[config.mk]
export PLATFORM = asap7
export DESIGN_NAME = gl_prim_assembler_flat
export DESIGN_NICKNAME = d
export VERILOG_FILES = /design/src/rtl/gl_prim_if.sv /design/src/rtl/gl_prim_assembler.sv /design/src/flat_wrapper.sv
export SDC_FILE = /design/constraint.sdc
export NUM_CORES = 1
export LEC_CHECK = 0
export BUFFER_PORTS_ARGS = -buffer_cell BUFx2_ASAP7_75t_R
export CAP_MARGIN = 10
export CORE_MARGIN = 1
export CORE_UTILIZATION = 45
export CORNER = TC
export CTS_CLUSTER_DIAMETER = 15
export DETAILED_ROUTE_END_ITERATION = 8
export GPL_TIMING_DRIVEN = 0
export PLACE_DENSITY_LB_ADDON = 0.12
export SETUP_SLACK_MARGIN = 2.0
export SLEW_MARGIN = 0
export SYNTH_ARGS = -nofsm -noshare
export SYNTH_HDL_FRONTEND = slang
export SYNTH_SLANG_ARGS = --single-unit
[constraint.sdc]
# times in ps, capacitances in fF
create_clock -name clk -period 390 [get_ports clk]
set_clock_uncertainty 20 [all_clocks]
set_input_delay 39 -clock clk [delete_from_list [all_inputs] [get_ports clk]]
set_output_delay 39 -clock clk [all_outputs]
set_load 5 [all_outputs]
[src/rtl/gl_prim_if.sv]
// Vertex-in / triangle-out bundle between the vertex source, gl_prim_assembler and gl_rasterizer.
// Vertex transfer: vtx_in is taken at a posedge only when vtx_valid and vtx_ready are both high.
interface gl_prim_if #(
  parameter int W  = 96,
  parameter int AW = 3
);
  logic [W-1:0]  vtx_in;
  logic          vtx_valid;
  logic          vtx_ready;
  logic [W-1:0]  fifo_out1;
  logic [W-1:0]  fifo_out2;
  logic [W-1:0]  fifo_out3;
  logic          fifo_ready;
  logic          raster_ready;
  logic          busy;
  logic [AW:0]   fifo_level;
  logic [15:0]   tri_count;
  logic [1:0]    state_dbg;

  modport slave (
    input  vtx_in, vtx_valid, raster_ready,
    output vtx_ready, fifo_out1, fifo_out2, fifo_out3, fifo_ready,
           busy, fifo_level, tri_count, state_dbg
  );

  modport master (
    output vtx_in, vtx_valid, raster_ready,
    input  vtx_ready, fifo_out1, fifo_out2, fifo_out3, fifo_ready,
           busy, fifo_level, tri_count, state_dbg
  );
endinterface

[src/rtl/gl_prim_assembler.sv]
// Buffers incoming vertices, groups every three into a triangle and holds it
// stable on fifo_out1..3 until the rasterizer's completion edge.
module gl_prim_assembler #(
  parameter int VERTEX_TYPE_SIZE = 96,
  parameter int DEPTH            = 8,
  parameter int AW               = 3
) (
  input  logic      clk,
  input  logic      rst,
  gl_prim_if.slave  bus
);
  typedef enum logic [1:0] {
    COLLECT = 2'd0,
    ISSUE   = 2'd1,
    BUSY    = 2'd2
  } state_t;

  localparam logic [AW:0] FULL_LEVEL = (AW+1)'(DEPTH);

  logic [VERTEX_TYPE_SIZE-1:0] mem [DEPTH];
  logic [AW-1:0]               wr_ptr, rd_ptr;
  logic [AW:0]                 level;
  logic [1:0]                  slot_k;
  logic                        rr_q;
  logic [15:0]                 tri_q;
  logic [VERTEX_TYPE_SIZE-1:0] out1_q, out2_q, out3_q;
  state_t                      state_q, state_d;

  logic full, empty, push, pop, rise;

  assign full  = (level == FULL_LEVEL);
  assign empty = (level == '0);
  // A full FIFO refuses the push even if a pop happens in the same cycle.
  assign push  = bus.vtx_valid && !full;
  assign pop   = (state_q == COLLECT) && !empty;
  assign rise  = bus.raster_ready && !rr_q;

  always_ff @(posedge clk) begin
    if (push) mem[wr_ptr] <= bus.vtx_in;
  end

  always_ff @(posedge clk) begin
    if (rst) begin
      wr_ptr  <= '0;
      rd_ptr  <= '0;
      level   <= '0;
      slot_k  <= '0;
      rr_q    <= 1'b0;
      tri_q   <= '0;
      out1_q  <= '0;
      out2_q  <= '0;
      out3_q  <= '0;
    end else begin
      rr_q <= bus.raster_ready;
      if (push) wr_ptr <= wr_ptr + AW'(1);
      if (pop) begin
        rd_ptr <= rd_ptr + AW'(1);
        case (slot_k)
          2'd0:    out1_q <= mem[rd_ptr];
          2'd1:    out2_q <= mem[rd_ptr];
          default: out3_q <= mem[rd_ptr];
        endcase
        slot_k <= (slot_k == 2'd2) ? 2'd0 : slot_k + 2'd1;
      end
      case ({push, pop})
        2'b10:   level <= level + (AW+1)'(1);
        2'b01:   level <= level - (AW+1)'(1);
        default: level <= level;
      endcase
      if (state_q == BUSY && rise) tri_q <= tri_q + 16'd1;
    end
  end

  always_ff @(posedge clk) begin
    if (rst) state_q <= COLLECT;
    else     state_q <= state_d;
  end

  // Edges arriving outside BUSY are dropped; only BUSY watches for completion.
  always_comb begin
    state_d = state_q;
    case (state_q)
      COLLECT: if (pop && slot_k == 2'd2) state_d = ISSUE;
      ISSUE:   state_d = BUSY;
      BUSY:    if (rise) state_d = COLLECT;
      default: state_d = COLLECT;
    endcase
  end

  assign bus.vtx_ready  = !full;
  assign bus.fifo_out1  = out1_q;
  assign bus.fifo_out2  = out2_q;
  assign bus.fifo_out3  = out3_q;
  assign bus.fifo_ready = (state_q == ISSUE);
  assign bus.busy       = (state_q != COLLECT);
  assign bus.fifo_level = level;
  assign bus.tri_count  = tri_q;
  assign bus.state_dbg  = state_q;
endmodule

[src/flat_wrapper.sv]
// flat-port wrapper written by rule: the top's interface ports become plain ports
module gl_prim_assembler_flat 
#(
  parameter int VERTEX_TYPE_SIZE = 96,
  parameter int DEPTH            = 8,
  parameter int AW               = 3
)
  (clk, rst, bus_vtx_in, bus_vtx_valid, bus_raster_ready, bus_vtx_ready, bus_fifo_out1, bus_fifo_out2, bus_fifo_out3, bus_fifo_ready, bus_busy, bus_fifo_level, bus_tri_count, bus_state_dbg);
  gl_prim_if #(.W((96)), .AW(AW)) bus_i ();
  input  logic clk;
  input  logic rst;
  input wire logic [$bits(bus_i.vtx_in)-1:0] bus_vtx_in;
  input wire logic [$bits(bus_i.vtx_valid)-1:0] bus_vtx_valid;
  input wire logic [$bits(bus_i.raster_ready)-1:0] bus_raster_ready;
  output wire logic [$bits(bus_i.vtx_ready)-1:0] bus_vtx_ready;
  output wire logic [$bits(bus_i.fifo_out1)-1:0] bus_fifo_out1;
  output wire logic [$bits(bus_i.fifo_out2)-1:0] bus_fifo_out2;
  output wire logic [$bits(bus_i.fifo_out3)-1:0] bus_fifo_out3;
  output wire logic [$bits(bus_i.fifo_ready)-1:0] bus_fifo_ready;
  output wire logic [$bits(bus_i.busy)-1:0] bus_busy;
  output wire logic [$bits(bus_i.fifo_level)-1:0] bus_fifo_level;
  output wire logic [$bits(bus_i.tri_count)-1:0] bus_tri_count;
  output wire logic [$bits(bus_i.state_dbg)-1:0] bus_state_dbg;
  assign bus_i.vtx_in = bus_vtx_in;
  assign bus_i.vtx_valid = bus_vtx_valid;
  assign bus_i.raster_ready = bus_raster_ready;
  assign bus_vtx_ready = bus_i.vtx_ready;
  assign bus_fifo_out1 = bus_i.fifo_out1;
  assign bus_fifo_out2 = bus_i.fifo_out2;
  assign bus_fifo_out3 = bus_i.fifo_out3;
  assign bus_fifo_ready = bus_i.fifo_ready;
  assign bus_busy = bus_i.busy;
  assign bus_fifo_level = bus_i.fifo_level;
  assign bus_tri_count = bus_i.tri_count;
  assign bus_state_dbg = bus_i.state_dbg;
  gl_prim_assembler #(.VERTEX_TYPE_SIZE(VERTEX_TYPE_SIZE), .DEPTH(DEPTH), .AW(AW)) u_core (.clk(clk), .rst(rst), .bus(bus_i));
endmodule
## Word level (Yosys, flattened, before mapping)

Memory sizes are Yosys's and may differ from the RTL's. A register that Yosys moved wholly into a read port is not among the register bits.
Index checks and enable logic that the tools add are counted.

- $add $sub $neg: 6
- Eq/ne operators: 9
- Multiplexer cells: 9
- Bitwise logic cells: 1
- Reduce and logical (&&, ||, !) cells: 18

Operator list:

| kind | count |
|---|---|
| $add A16 B1 Y16 const B | 1 |
| $pmux W4 S2 | 1 |
| $reduce_and A2 Y1 | 4 |
| $add A3 B1 Y3 const B | 2 |
| $eq A2 B1 Y1 const B | 3 |
| $eq A2 B2 Y1 const B | 3 |
| $mux W2 | 3 |
| $mux W3 | 2 |
| $pmux W2 S3 | 1 |
| $logic_and A1 B1 Y1 | 5 |
| $add A4 B1 Y4 const B | 1 |
| $eq A4 B4 Y1 const B | 1 |
| $logic_not A2 Y1 | 2 |
| $logic_not A4 Y1 | 1 |
| $reduce_bool A2 Y1 | 2 |
| $sub A4 B1 Y4 const B | 1 |
| $logic_not A1 Y1 | 3 |
| $add A2 B1 Y2 const B | 1 |
| $mux W1 | 2 |
| $ne A2 B1 Y1 const B | 1 |
| $ne A2 B2 Y1 const B | 1 |
| $reduce_or A2 Y1 | 1 |
| $not A1 Y1 | 1 |

- Flip-flop bits (word level): 319
- RAM bits: 768
- Input port bits: 100
- Output and inout bits: 313
- Word-level logic and storage cells: 54
- Memories kept: 1

Memory list:

| memory | words | bits a word | read ports | clocked after memory_dff | write ports | RTL line | RTL |
|---|---|---|---|---|---|---|---|
| u_core.mem | 8 | 96 | 1 | 1 | 1 | gl_prim_assembler.sv:20 | `logic [VERTEX_TYPE_SIZE-1:0] mem [DEPTH];` |

## Logic depth before layout (Yosys ltp)

Gate-level depths: netlist (run 1).

- Depth after elaboration: 6
- Mapped depth: 9
- Gate-level depth less buffers: 9

## Worst setup path after synthesis (run 1)

Ideal clock, no wire load.

- Path type: register to register
- Start point: reg u_core.level[1] (netlist: u_core.bus.fifo_level[1])
- End point: reg u_core.level[2] (netlist: u_core.bus.fifo_level[2])
- Setup time: 5.8 ps
- Arrival: 298.1 ps
- Data required time: 364.2 ps
- Setup slack: 66.1 ps
- Stages on the path, launching flop included: 9
- Path buffers: 0
- Period minus slack after synthesis: 323.9 ps
- Cell sequence: DFFHQNx1 AND4x2 NOR2x1 AND2x2 FAx1 INVx1 OA211x2 AO22x1 AO21x1

- Cells in the longest elaborated chain, start to end: 5
- Elaborated cells between the ends (all ways): 12
- Classes of those cells: add/sub (2); eq/ne (3); mux (1); reduce/logical (6)

Ends and longest elaborated chain:

| element | RTL line | RTL |
|---|---|---|
| start: declaration | gl_prim_assembler.sv:22 | `logic [AW:0] level;` |
| start signal: assignment | gl_prim_assembler.sv:66 | `2'b10: level <= level + (AW+1)'(1);` |
| start signal: assignment | gl_prim_assembler.sv:67 | `2'b01: level <= level - (AW+1)'(1);` |
| start signal: assignment | gl_prim_assembler.sv:68 | `default: level <= level;` |
| $eq A4 B4 Y1 or $logic_not A4 Y1 (tied branches) | gl_prim_assembler.sv:31, gl_prim_assembler.sv:32 |  |
| $logic_not A1 Y1, on equally long branches | gl_prim_assembler.sv:34, gl_prim_assembler.sv:35 |  |
| $logic_and A1 B1 Y1, on equally long branches | gl_prim_assembler.sv:34, gl_prim_assembler.sv:35 |  |
| $eq A2 B1 Y1 or $eq A2 B2 Y1 (tied branches) | gl_prim_assembler.sv:65 | `case ({push, pop})` |
| $pmux W4 S2 or $reduce_bool A2 Y1 (tied branches) | - |  |

Several ways; a longest one is shown, not always the timed one.
A chain may end at the register's enable or synchronous reset.

## Worst setup path in the final report (run 1)

- Start point: reg u_core.level[1] (netlist: u_core.bus.fifo_level[1])
- End point: mem u_core.mem[4][85]

- Cells in the longest elaborated chain, start to end: 5

Ends and longest elaborated chain:

| element | RTL line | RTL |
|---|---|---|
| $eq A4 B4 Y1 | gl_prim_assembler.sv:31 | `assign full = (level == FULL_LEVEL);` |
| $logic_not A1 Y1 | gl_prim_assembler.sv:34 | `assign push = bus.vtx_valid && !full;` |
| $logic_and A1 B1 Y1 | gl_prim_assembler.sv:34 |  |
| $mux W1 | gl_prim_assembler.sv:39 | `if (push) mem[wr_ptr] <= bus.vtx_in;` |
| $mux W1 (implied by the code) | gl_prim_assembler.sv:39 |  |
| end: declaration | gl_prim_assembler.sv:20 |  |

No other way between the ends.

==> metrics.cfg, run 1 <==
[status]
status = complete, no violations

[cts]
cts_max_level = 2
cts.sinks = 1090
clkTransAtPathRegs_ps = 21
cts.path.max_buffers = 3
cts_tree = done
cts_setup_buffers = 0
cts-buffers-inserted = 59
clockRootBuffer = BUFx8
clock_latency_ps = 116

[route]
drtPass1Iterations = 5
via_count = 54300
avgRoutedWirePerCell_um = 2.85
ant_nets = 0
vias_per_cell = 7.78
drcViolationCount = 0
first_iter_violations = 1220
totalWireLength_um = 19900

[critical_path]
crit_chain = NAND3x2, OA211x2, BUFx6f, NAND2x2, BUFx3, BUFx3, AO21x1
r2r_start = u_core.bus.fifo_level[1]
cp_data_required_time_ps = 465
r2r_end = u_core.mem[4][85]
path_class = flip-flop to flip-flop
end_kind = flip-flop
slowest_delay_ps = 80
critPathMaxFanout = 10
critPathMostFrequentCell = BUFx3
worst_path_max_delay_cell = DFFHQNx1
regToRegSetupSlack_ps = 7
crit_arrival_ps = 458
startpoint_type = flip-flop
reg2reg_depth = 7

[layout]
drive_above_1_share_pct = 32.5
fill_cells = 8532
syn2layout_area_growth_pct = 14.8
finish.utilization_pct = 51.9
final_area_um2 = 807
diodes = 0
final_nets = 6672

[timing]
final-max-slew-violation-count = 0
tightest_slew_ps = 115
rsz0062_at_grt = no
finalSetupViolCount = 0
hold_viol = 0
period_share_pct = 98.2
fin_crit_ps = 383
relSlewSlack_pct = 64.2
fmax_mhz = 2610
setup_ws_ps = 7.06
tns_ps = 0

[pwr]
switching_share_pct = 34.9
ir_drop_mv = 4.14
leakage_nw = 757
p_seq_share_pct = 40.9
powerDensity_nw_per_um2 = 15100
internal-power_mw = 7.97
p_switching_mw = 4.26
power_frac_comb_pct = 38.9
power_frac_clock_pct = 20.1

[flow_run]
drv_cap = 0

[worst_hold_path]
whs_endpoint = u_core.mem[5][80]
hold_path.class = input pin to flip-flop
min_from = bus_vtx_in[80]
hold_depth = 6

[placement]
placed_cell_area_um2 = 744
dpl.hpwl_um = 14400
preCtsSetupSlack_ps = 14.1
place.gp.congestion = 0.587
port_buffers = 412

[grt]
grt_usage_pct = 13.4
grt_pass1_wl_um = 28400
overflow = 0
grt_max_degree = 25
grt_pass1_vias = 47300

[synth]
syn_inst = 5576
synth_common_cells = INVx1, DFFHQNx1, AO21x1
synth_ff_type = DFFHQNx1
postSynth.asyncResetShare_pct = 0
synth_cell_types = 39
synth_area_per_cell_um2 = 0.126
yosysTopAreaCell = DFFHQNx1
ys_warn_count = 1
yosysMostFrequentCell = INVx1
synth_top_area_share_pct = 45.2
ys_seq_elements = 1090
synthTopCellsByArea = DFFHQNx1, AO21x1, INVx1
syn_nets = 5677
seq_area_frac_synth_pct = 45.2
syn_area_um2 = 703

[die]
die_area_um2 = 1730
core_um2 = 1560
die_w_um = 41.5
num_io_pins = 413
die_h_um = 41.5
num_rows = 146
start_util_pct = 45.2

metrics by stage:
stage	power (mW)	hold slack, ps	std cells
floorplan	8.74	26.0	5576
global placement	9.74	40.2	6354
detailed placement	9.77	40.2	6354
CTS	12.2	0.166	6982
global route	12.6	1.72	6983
finish	12.2	9.02	6983
flip-flops by register name, summed over array words and instances (netlist names), named ones only:
| signal | count |
|---|---|
| u_core.bus.fifo_out3 | 96 |
| u_core.bus.tri_count | 16 |
| u_core.slot_k | 2 |
| u_core.rr_q | 1 |
| u_core.rd_ptr | 3 |
| u_core.bus.fifo_out2 | 96 |
| u_core.bus.fifo_level | 4 |
| u_core.mem | 768 |
| u_core.wr_ptr | 3 |
| u_core.bus.state_dbg | 2 |
| u_core.bus.fifo_out1 | 96 |
area by class of cell:
| type | instances | area, um2 | share of cell area, % |
|---|---|---|---|
| flip-flops and latches | 1090 | 318 | 39.4 |
| multi-input cells | 2924 | 290 | 35.9 |
| repair buffers | 934 | 68.1 | 8.43 |
| inverters | 1092 | 47.8 | 5.93 |
| plain buffers | 470 | 47.7 | 5.91 |
| clock buffers | 89 | 23.1 | 2.87 |
| well taps | 366 | 10.7 | 1.32 |
| clock inverters | 18 | 1.98 | 0.246 |
how the worst max path moves through the flow:
stage                                    end  slack (ps)                startpoint  cells after the start
finish                     u_core.mem[4][85]           7  u_core.bus.fifo_level[1]                      7
global route               u_core.mem[5][93]           7  u_core.bus.fifo_level[1]                      8
CTS                 u_core.bus.fifo_out2[93]           6                 flip-flop                      6
detailed placement  u_core.bus.fifo_out3[92]          14                 flip-flop                      6
global placement    u_core.bus.fifo_out3[92]          15                 flip-flop                      6
floorplan           u_core.bus.fifo_level[2]          66  u_core.bus.fifo_level[1]                      8
power groups by stage:
| stage | registers, mW | logic (mW) | clock network [mW] |
|---|---|---|---|
| 2_1_floorplan | 5.10 | 3.65 | 0 |
| 3_3_place_gp | 5.13 | 4.62 | 0 |
| 3_5_place_dp | 5.13 | 4.64 | 0 |
| 4_1_cts | 5.01 | 4.75 | 2.47 |
| 5_1_grt | 5.04 | 4.95 | 2.57 |
| 6_report | 5.00 | 4.76 | 2.46 |
layer usage:
metal	vias up	GRT usage [%]	wire length, um
M6	0	0	0
M4	406	2.26	1690
M7	-	0	0
M5	0	2.03	460
M3	2960	28.1	9770
M2	30300	32.6	8010
M1	20700	-	-
cell families after synthesis:
| kind of cell | count (synthesis) | synth area share [%] |
|---|---|---|
| AOI/OAI and AO/OA | 1767 | 26.6 |
| xor gates and xnor gates | 3 | 0.0684 |
| buffers and inverters | 1562 | 13.6 |
| DFF | 1090 | 45.2 |
| adders and majority gates | 1 | 0.0290 |
| and+or+nand+nor | 1153 | 14.6 |
critical path, delay by kind of cell (launching register included):
kind,cells,cell delay (ps)
DFF,1,80
buffers and inverters,3,113
AOI/OAI and AO/OA,2,70
and+or+nand+nor,2,64
cells in the final DEF, fill, tap and decap left out, types with 2 or more instances in the layout:
| cell | n |
|---|---|
| BUFx2 | 1245 |
| INVx1 | 1090 |
| DFFHQNx1 | 1089 |
| AO21x1 | 589 |
| AND3x1 | 494 |
| OA211x2 | 392 |
| NAND2x1 | 390 |
| AOI21x1 | 289 |
| AO32x1 | 288 |
| OR3x1 | 199 |
| AO21x2 | 187 |
| BUFx3 | 75 |
| BUFx16f | 56 |
| BUFx12f | 51 |
| BUFx6f | 28 |
| BUFx4f | 22 |
| AND2x2 | 16 |
| NOR2x1 | 12 |
| INVx3 | 11 |
| OR4x1 | 10 |
| OA21x2 | 9 |
| BUFx10 | 9 |
| AND2x4 | 7 |
| INVx5 | 6 |
| AND5x1 | 6 |
| AO31x2 | 5 |
| BUFx8 | 5 |
| OR5x1 | 4 |
| NAND2x2 | 4 |
| NOR2x2 | 3 |
| OR2x2 | 3 |
| OAI21x1 | 3 |
| OR4x2 | 2 |
| AOI211x1 | 2 |
| XNOR2x2 | 2 |
| BUFx24 | 2 |
repair_timing:
item,4_1_cts,5_1_grt
hold buffers,521,1
resized for setup,0,2
endpoints found under the setup margin,0,2
hold endpoints to repair,786,1
No activity file was read; power rests on OpenSTA's default activity.
==> run 2, diff against run 1 <==
--- a/config.mk
+++ b/config.mk
@@ -7,8 +7,9 @@
 export LEC_CHECK = 0
 export BUFFER_PORTS_ARGS = -buffer_cell BUFx2_ASAP7_75t_R
 export CAP_MARGIN = 10
+export CORE_ASPECT_RATIO = 1.1
 export CORE_MARGIN = 1
-export CORE_UTILIZATION = 45
+export CORE_UTILIZATION = 60
 export CORNER = TC
 export CTS_CLUSTER_DIAMETER = 15
 export DETAILED_ROUTE_END_ITERATION = 8
==> metrics.cfg, run 2 (synthesized netlist as in run 1, its figures left out) <==
[cts]
clockRootBuffer = BUFx8  ; unchanged
postCtsHoldBufs = 492  ; was 521
clock_latency_ps = 110  ; was 116 ps
cts_tree = done  ; unchanged
cts.path.max_buffers = 3  ; unchanged
cts_max_level = 2  ; unchanged
clkTransAtPathRegs_ps = 18  ; was 21 ps
cts_setup_buffers = 0  ; unchanged
cts.sinks = 1090  ; unchanged
cts-resized-gates = 0  ; unchanged
cts-buffers-inserted = 55  ; was 59

[route]
via_count = 54400  ; was 54.3k
totalWireLength_um = 18600  ; was 19900 um
drcViolationCount = 0  ; unchanged
first_iter_violations = 1430  ; was 1220
vias_per_cell = 7.88  ; was 7.78
ant_nets = 0  ; unchanged
avgRoutedWirePerCell_um = 2.69  ; was 2.85 um
drtPass1Iterations = 4  ; was 5

[critical_path]
path_delay_family = buffers and inverters  ; unchanged
crit_arrival_ps = 451  ; was 458 ps
crit_cells = 8  ; was 7
crit_start = u_core.bus.fifo_level[2]  ; was u_core.bus.fifo_level[1]
path_class = flip-flop to flip-flop  ; unchanged
r2r_start = u_core.bus.fifo_level[2]  ; was u_core.bus.fifo_level[1]
cp.buffers_inverters = 4  ; was 3
end_kind = flip-flop  ; unchanged
worst_path_max_delay_cell = DFFHQNx1  ; unchanged
critPathMostFrequentCell = BUFx2  ; was BUFx3
cp_data_required_time_ps = 462  ; was 465 ps
reg2reg_depth = 8  ; was 7
startpoint_type = flip-flop  ; unchanged
slowest_delay_ps = 78  ; was 80 ps
crit_chain = NAND3x2, OA211x2, BUFx6f, AND2x4, BUFx3, BUFx2, AO21x1, BUFx2  ; was NAND3x2, OA211x2, BUFx6f, NAND2x2, BUFx3, BUFx3, AO21x1
critPathMaxFanout = 10  ; unchanged

[die]
die_w_um = 34.6  ; was 41.5 um
die_h_um = 37.9  ; was 41.5 um
die_area_um2 = 1310  ; was 1730 um2
num_rows = 132  ; was 146
start_util_pct = 60.5  ; was 45.2%
num_io_pins = 413  ; unchanged
core_um2 = 1160  ; was 1560 um2

[layout]
final_nets = 6638  ; was 6672
stdcell_count = 6912  ; was 6983
layout_common_cells = BUFx2, INVx1, DFFHQNx1  ; unchanged
diodes = 0  ; unchanged
drive_above_1_share_pct = 32.1  ; was 32.5%
syn2layout_area_growth_pct = 14.1  ; was 14.8%
final_common_cell = BUFx2  ; unchanged
largest_reg_flops = 768  ; unchanged
top_register = u_core.mem  ; unchanged

[worst_hold_path]
hold_path.class = input pin to flip-flop  ; unchanged
min_from = rst  ; was bus_vtx_in[80]
hold_depth = 5  ; was 6

[timing]
finalSetupViolCount = 0  ; unchanged
rsz0062_at_grt = no  ; unchanged
hold_viol = 0  ; unchanged
tightest_slew_ps = 109  ; was 115 ps
setup_ws_ps = 11.0  ; was 7.06 ps
fmax_mhz = 2640  ; was 2610 MHz
final-max-slew-violation-count = 0  ; unchanged
period_share_pct = 97.2  ; was 98.2%
fin_crit_ps = 379  ; was 383 ps
relSlewSlack_pct = 66.1  ; was 64.2%
tns_ps = 0  ; unchanged

[pwr]
ir_drop_mv = 9.64  ; was 4.14 mV
leakage_nw = 754  ; was 757 nW
powerDensity_nw_per_um2 = 15100  ; about the same

[grt]
grt_usage_pct = 16.4  ; was 13.4%
grt_pass1_wl_um = 27100  ; was 28400 um
grt_max_degree = 25  ; unchanged
grt_pass1_vias = 48500  ; was 47.3k
overflow = 0  ; unchanged

[placement]
dp_cells = 6319  ; was 6354
preCtsSetupSlack_ps = 29.7  ; was 14.1 ps
place.gp.congestion = 0.604  ; was 0.587
dpl.hpwl_um = 13400  ; was 14400 um
port_buffers = 412  ; unchanged

[flow_run]
drv_cap = 0  ; unchanged

[status]
status = complete, no violations  ; unchanged

-- run 2: worst register-to-register path: cells and delay by family (launching register included) --
family                 cells  stage delay (ps)
AOI/OAI and AO/OA          2               65
buffers and inverters      4              124
and+or+nand+nor            2               76
DFF                        1               78
-- run 2: routing by layer --
metal,GRT usage (%),wire [um],vias up
M1,-,-,20600
M3,36.2,9540,3721
M4,3.69,2180,426
M7,0,0,-
M6,0,2,0
M2,36.5,6300,29700
M5,3.03,546,2
-- run 2: cell type report --
class,instances,area [um2]
multi-input combinational,2924,290
inverter,1092,47.8
clock inverter,7,0.787
clock buffer,94,22.8
sequential,1090,318
buffer,470,47.7
tap,331,9.65
fill,6164,360
timing repair buffer,904,65.9
-- run 2: path summary, 6_finish.rpt --
check                        endpoint  slack [ps]
min                  u_core.slot_k[0]          10
max                 u_core.mem[5][88]          11
max reg2reg         u_core.mem[5][88]          11
min reg2reg  u_core.bus.tri_count[10]          42
-- run 2: report_power, final --
group	internal [mW]	switching [mW]
clock network	1.21	1.15
registers	4.60	0.403
logic	2.11	2.64
-- run 2: metrics by stage --
| stage | hold slack (ps) | total power [mW] | util (%) | area, um2 |
|---|---|---|---|---|
| global route | 3.18 | 12.4 | 69.0 | 803 |
| CTS | 1.26 | 12.1 | 69.0 | 803 |
| finish | 9.63 | 12.1 | 69.0 | 803 |
| global placement | 42.2 | 9.67 | 63.9 | 743 |
| floorplan | 26.0 | 8.74 | - | 703 |
| detailed placement | 42.4 | 9.71 | 63.9 | 743 |
==> run 3, diff against run 2 <==
--- a/config.mk
+++ b/config.mk
@@ -5,7 +5,6 @@
 export SDC_FILE = /design/constraint.sdc
 export NUM_CORES = 1
 export LEC_CHECK = 0
-export BUFFER_PORTS_ARGS = -buffer_cell BUFx2_ASAP7_75t_R
 export CAP_MARGIN = 10
 export CORE_ASPECT_RATIO = 1.1
 export CORE_MARGIN = 1
@@ -13,6 +12,7 @@
 export CORNER = TC
 export CTS_CLUSTER_DIAMETER = 15
 export DETAILED_ROUTE_END_ITERATION = 8
+export DONT_BUFFER_PORTS = 1
 export GPL_TIMING_DRIVEN = 0
 export PLACE_DENSITY_LB_ADDON = 0.12
 export SETUP_SLACK_MARGIN = 2.0
==> constraint.sdc (replaced) <==
# times in ps, capacitances in fF
create_clock -name clk -period 390 [get_ports clk]
set_clock_uncertainty 20 [all_clocks]
set_input_delay 19.5 -clock clk [delete_from_list [all_inputs] [get_ports clk]]
set_output_delay 19.5 -clock clk [all_outputs]
set_load 5 [all_outputs]
==> metrics.cfg, run 3 (synthesized netlist as in run 1, its figures left out) <==
[route]
avgRoutedWirePerCell_um = 2.80  ; was 2.69 um
drcViolationCount = 0  ; unchanged
drtPass1Iterations = 5  ; was 4
first_iter_violations = 1347  ; was 1430
vias_per_cell = 8.07  ; was 7.88
totalWireLength_um = 18700  ; was 18600 um
ant_nets = 0  ; unchanged
via_count = 53900  ; was 54.4k

[timing]
rsz0062_at_grt = no  ; unchanged
fin_crit_ps = 379  ; about the same
relSlewSlack_pct = 60.7  ; was 66.1%
tightest_slew_ps = 126  ; was 109 ps
tns_ps = 0  ; unchanged
period_share_pct = 97.3  ; was 97.2%
fmax_mhz = 2640  ; about the same
final-max-slew-violation-count = 0  ; unchanged
finalSetupViolCount = 0  ; unchanged
hold_viol = 0  ; unchanged

[cts]
cts.sinks = 1090  ; unchanged
cts-resized-gates = 0  ; unchanged
clock_latency_ps = 111  ; was 110 ps
clockRootBuffer = BUFx8  ; unchanged
clkTransAtPathRegs_ps = 25  ; was 18 ps
cts.path.max_buffers = 3  ; unchanged
cts_max_level = 2  ; unchanged
cts-buffers-inserted = 55  ; unchanged
cts_tree = done  ; unchanged

[critical_path]
regToRegSetupSlack_ps = 11  ; about the same
startpoint_type = flip-flop  ; unchanged
worst_path_max_delay_cell = BUFx2  ; was DFFHQNx1
slowest_delay_ps = 65  ; was 78 ps
r2r_end = u_core.bus.fifo_out2[90]  ; was u_core.mem[5][88]
path_delay_family = buffers and inverters  ; unchanged
cp.buffers_inverters = 4  ; unchanged
crit_chain = BUFx2, INVx1, BUFx2, BUFx2, OR3x1, AO32x1  ; was NAND3x2, OA211x2, BUFx6f, AND2x4, BUFx3, BUFx2, AO21x1, BUFx2
end_kind = flip-flop  ; unchanged
cp_data_required_time_ps = 468  ; was 462 ps
reg2reg_depth = 6  ; was 8
crit_arrival_ps = 458  ; was 451 ps
critPathMaxFanout = 10  ; unchanged
path_class = flip-flop to flip-flop  ; unchanged
critPathMostFrequentCell = BUFx2  ; unchanged

[placement]
dpl.hpwl_um = 13300  ; was 13400 um
placed_cell_area_um2 = 713  ; was 743 um2
place.gp.congestion = 0.596  ; was 0.604
port_buffers = 0  ; was 412

[layout]
final_area_um2 = 788  ; was 803 um2
layout_common_cells = INVx1, DFFHQNx1, BUFx2  ; was BUFx2, INVx1, DFFHQNx1
syn2layout_area_growth_pct = 12.0  ; was 14.1%
drive_above_1_share_pct = 29.6  ; was 32.1%
final_common_cell = INVx1  ; was BUFx2
largest_reg_flops = 768  ; unchanged
top_register = u_core.mem  ; unchanged
diodes = 0  ; unchanged
final_nets = 6408  ; was 6638

[die]
num_io_pins = 413  ; unchanged
start_util_pct = 60.5  ; unchanged
core_um2 = 1160  ; unchanged
num_rows = 132  ; unchanged
die_h_um = 37.9  ; unchanged
die_area_um2 = 1310  ; unchanged
die_w_um = 34.6  ; unchanged

[worst_hold_path]
hold_depth = 7  ; was 5
min_from = bus_vtx_in[38]  ; was rst
whs_endpoint = u_core.mem[5][38]  ; was u_core.slot_k[0]
hold_path.class = input pin to flip-flop  ; unchanged

[grt]
overflow = 0  ; unchanged
grt_usage_pct = 16.5  ; was 16.4%
grt_pass1_wl_um = 27200  ; was 27100 um
grt_pass1_vias = 47300  ; was 48.5k
grt_max_degree = 27  ; was 25

[flow_run]
drv_cap = 0  ; unchanged

[status]
status = complete, no violations  ; unchanged

[pwr]
powerDensity_nw_per_um2 = 15300  ; was 15100 nW/um2
leakage_nw = 722  ; was 754 nW
ir_drop_mv = 11.0  ; was 9.64 mV

[run 3: changes by cell type in the layout (fill, tap and decap cells not counted), sizes merged]
cell	before	now
CKINVDC	1	0
BUF	1468	1232
INV	1098	1107
[run 3: worst max path at each step]
stage                                        start                       end  slack, ps  cells past startpoint
final                                    flip-flop  u_core.bus.fifo_out2[90]         11                      6
after CTS                 u_core.bus.fifo_level[2]         u_core.mem[3][55]         21                      9
after global routing                     flip-flop  u_core.bus.fifo_out2[92]         11                      6
after global placement                   flip-flop  u_core.bus.fifo_out1[88]         29                      6
after floorplan           u_core.bus.fifo_level[1]  u_core.bus.fifo_level[2]         66                      8
after detailed placement  u_core.bus.fifo_level[2]         u_core.mem[4][86]         29                      7
[run 3: worst min-delay path, delay by kind of cell]
kind	cells	cell delay, ps
compound gates	1	25
buf+inv	6	109
[run 3: power breakdown]
part	internal, mW	leakage, nW	switching, mW	total (mW)
logic	1.92	440	2.60	4.52
clock network	1.33	39.2	1.17	2.50
registers	4.60	243	0.403	5.01
total	7.85	722	4.17	12.0
[run 3: final cells by class]
type | count | area [um2]
repair buffers | 674 | 49.1
fillers | 6087 | 375
well taps | 331 | 9.65
flip-flops and latches | 1090 | 318
clock inverters | 15 | 1.22
multi-input cells | 2924 | 290
inverters | 1092 | 47.8
plain buffers | 470 | 47.7
clock buffers | 88 | 24.3
[run 3: layer usage]
metal	routed length [um]	vias up	track usage (%)	part of all wire [%]
M7	0	-	0	0
M4	2270	460	3.80	12
M1	-	20200	-	-
M2	6320	29300	37.1	34
M5	595	4	2.98	3.2
M6	5	0	0	0.027
M3	9560	3980	36.2	51
[run 3: repair_timing]
action | 4_1_cts | 5_1_grt
hold buffers | 674 | 0
setup buffers | 0 | 0
hold endpoints to repair | 1089 | 0
setup endpoints to repair | 0 | 0
[run 3: stage by stage]
stage	power [mW]	util [%]	hold slack [ps]	instances	setup WS [ps]
floorplan	8.74	-	6.54	5576	66.1
finish	12.0	67.8	4.46	6684	10.5
global route	12.3	67.8	1.01	6684	10.5
detailed placement	9.38	61.3	6.86	5907	29.4
global placement	9.34	61.3	6.83	5907	29.3
CTS	12.0	67.8	0.150	6684	20.7
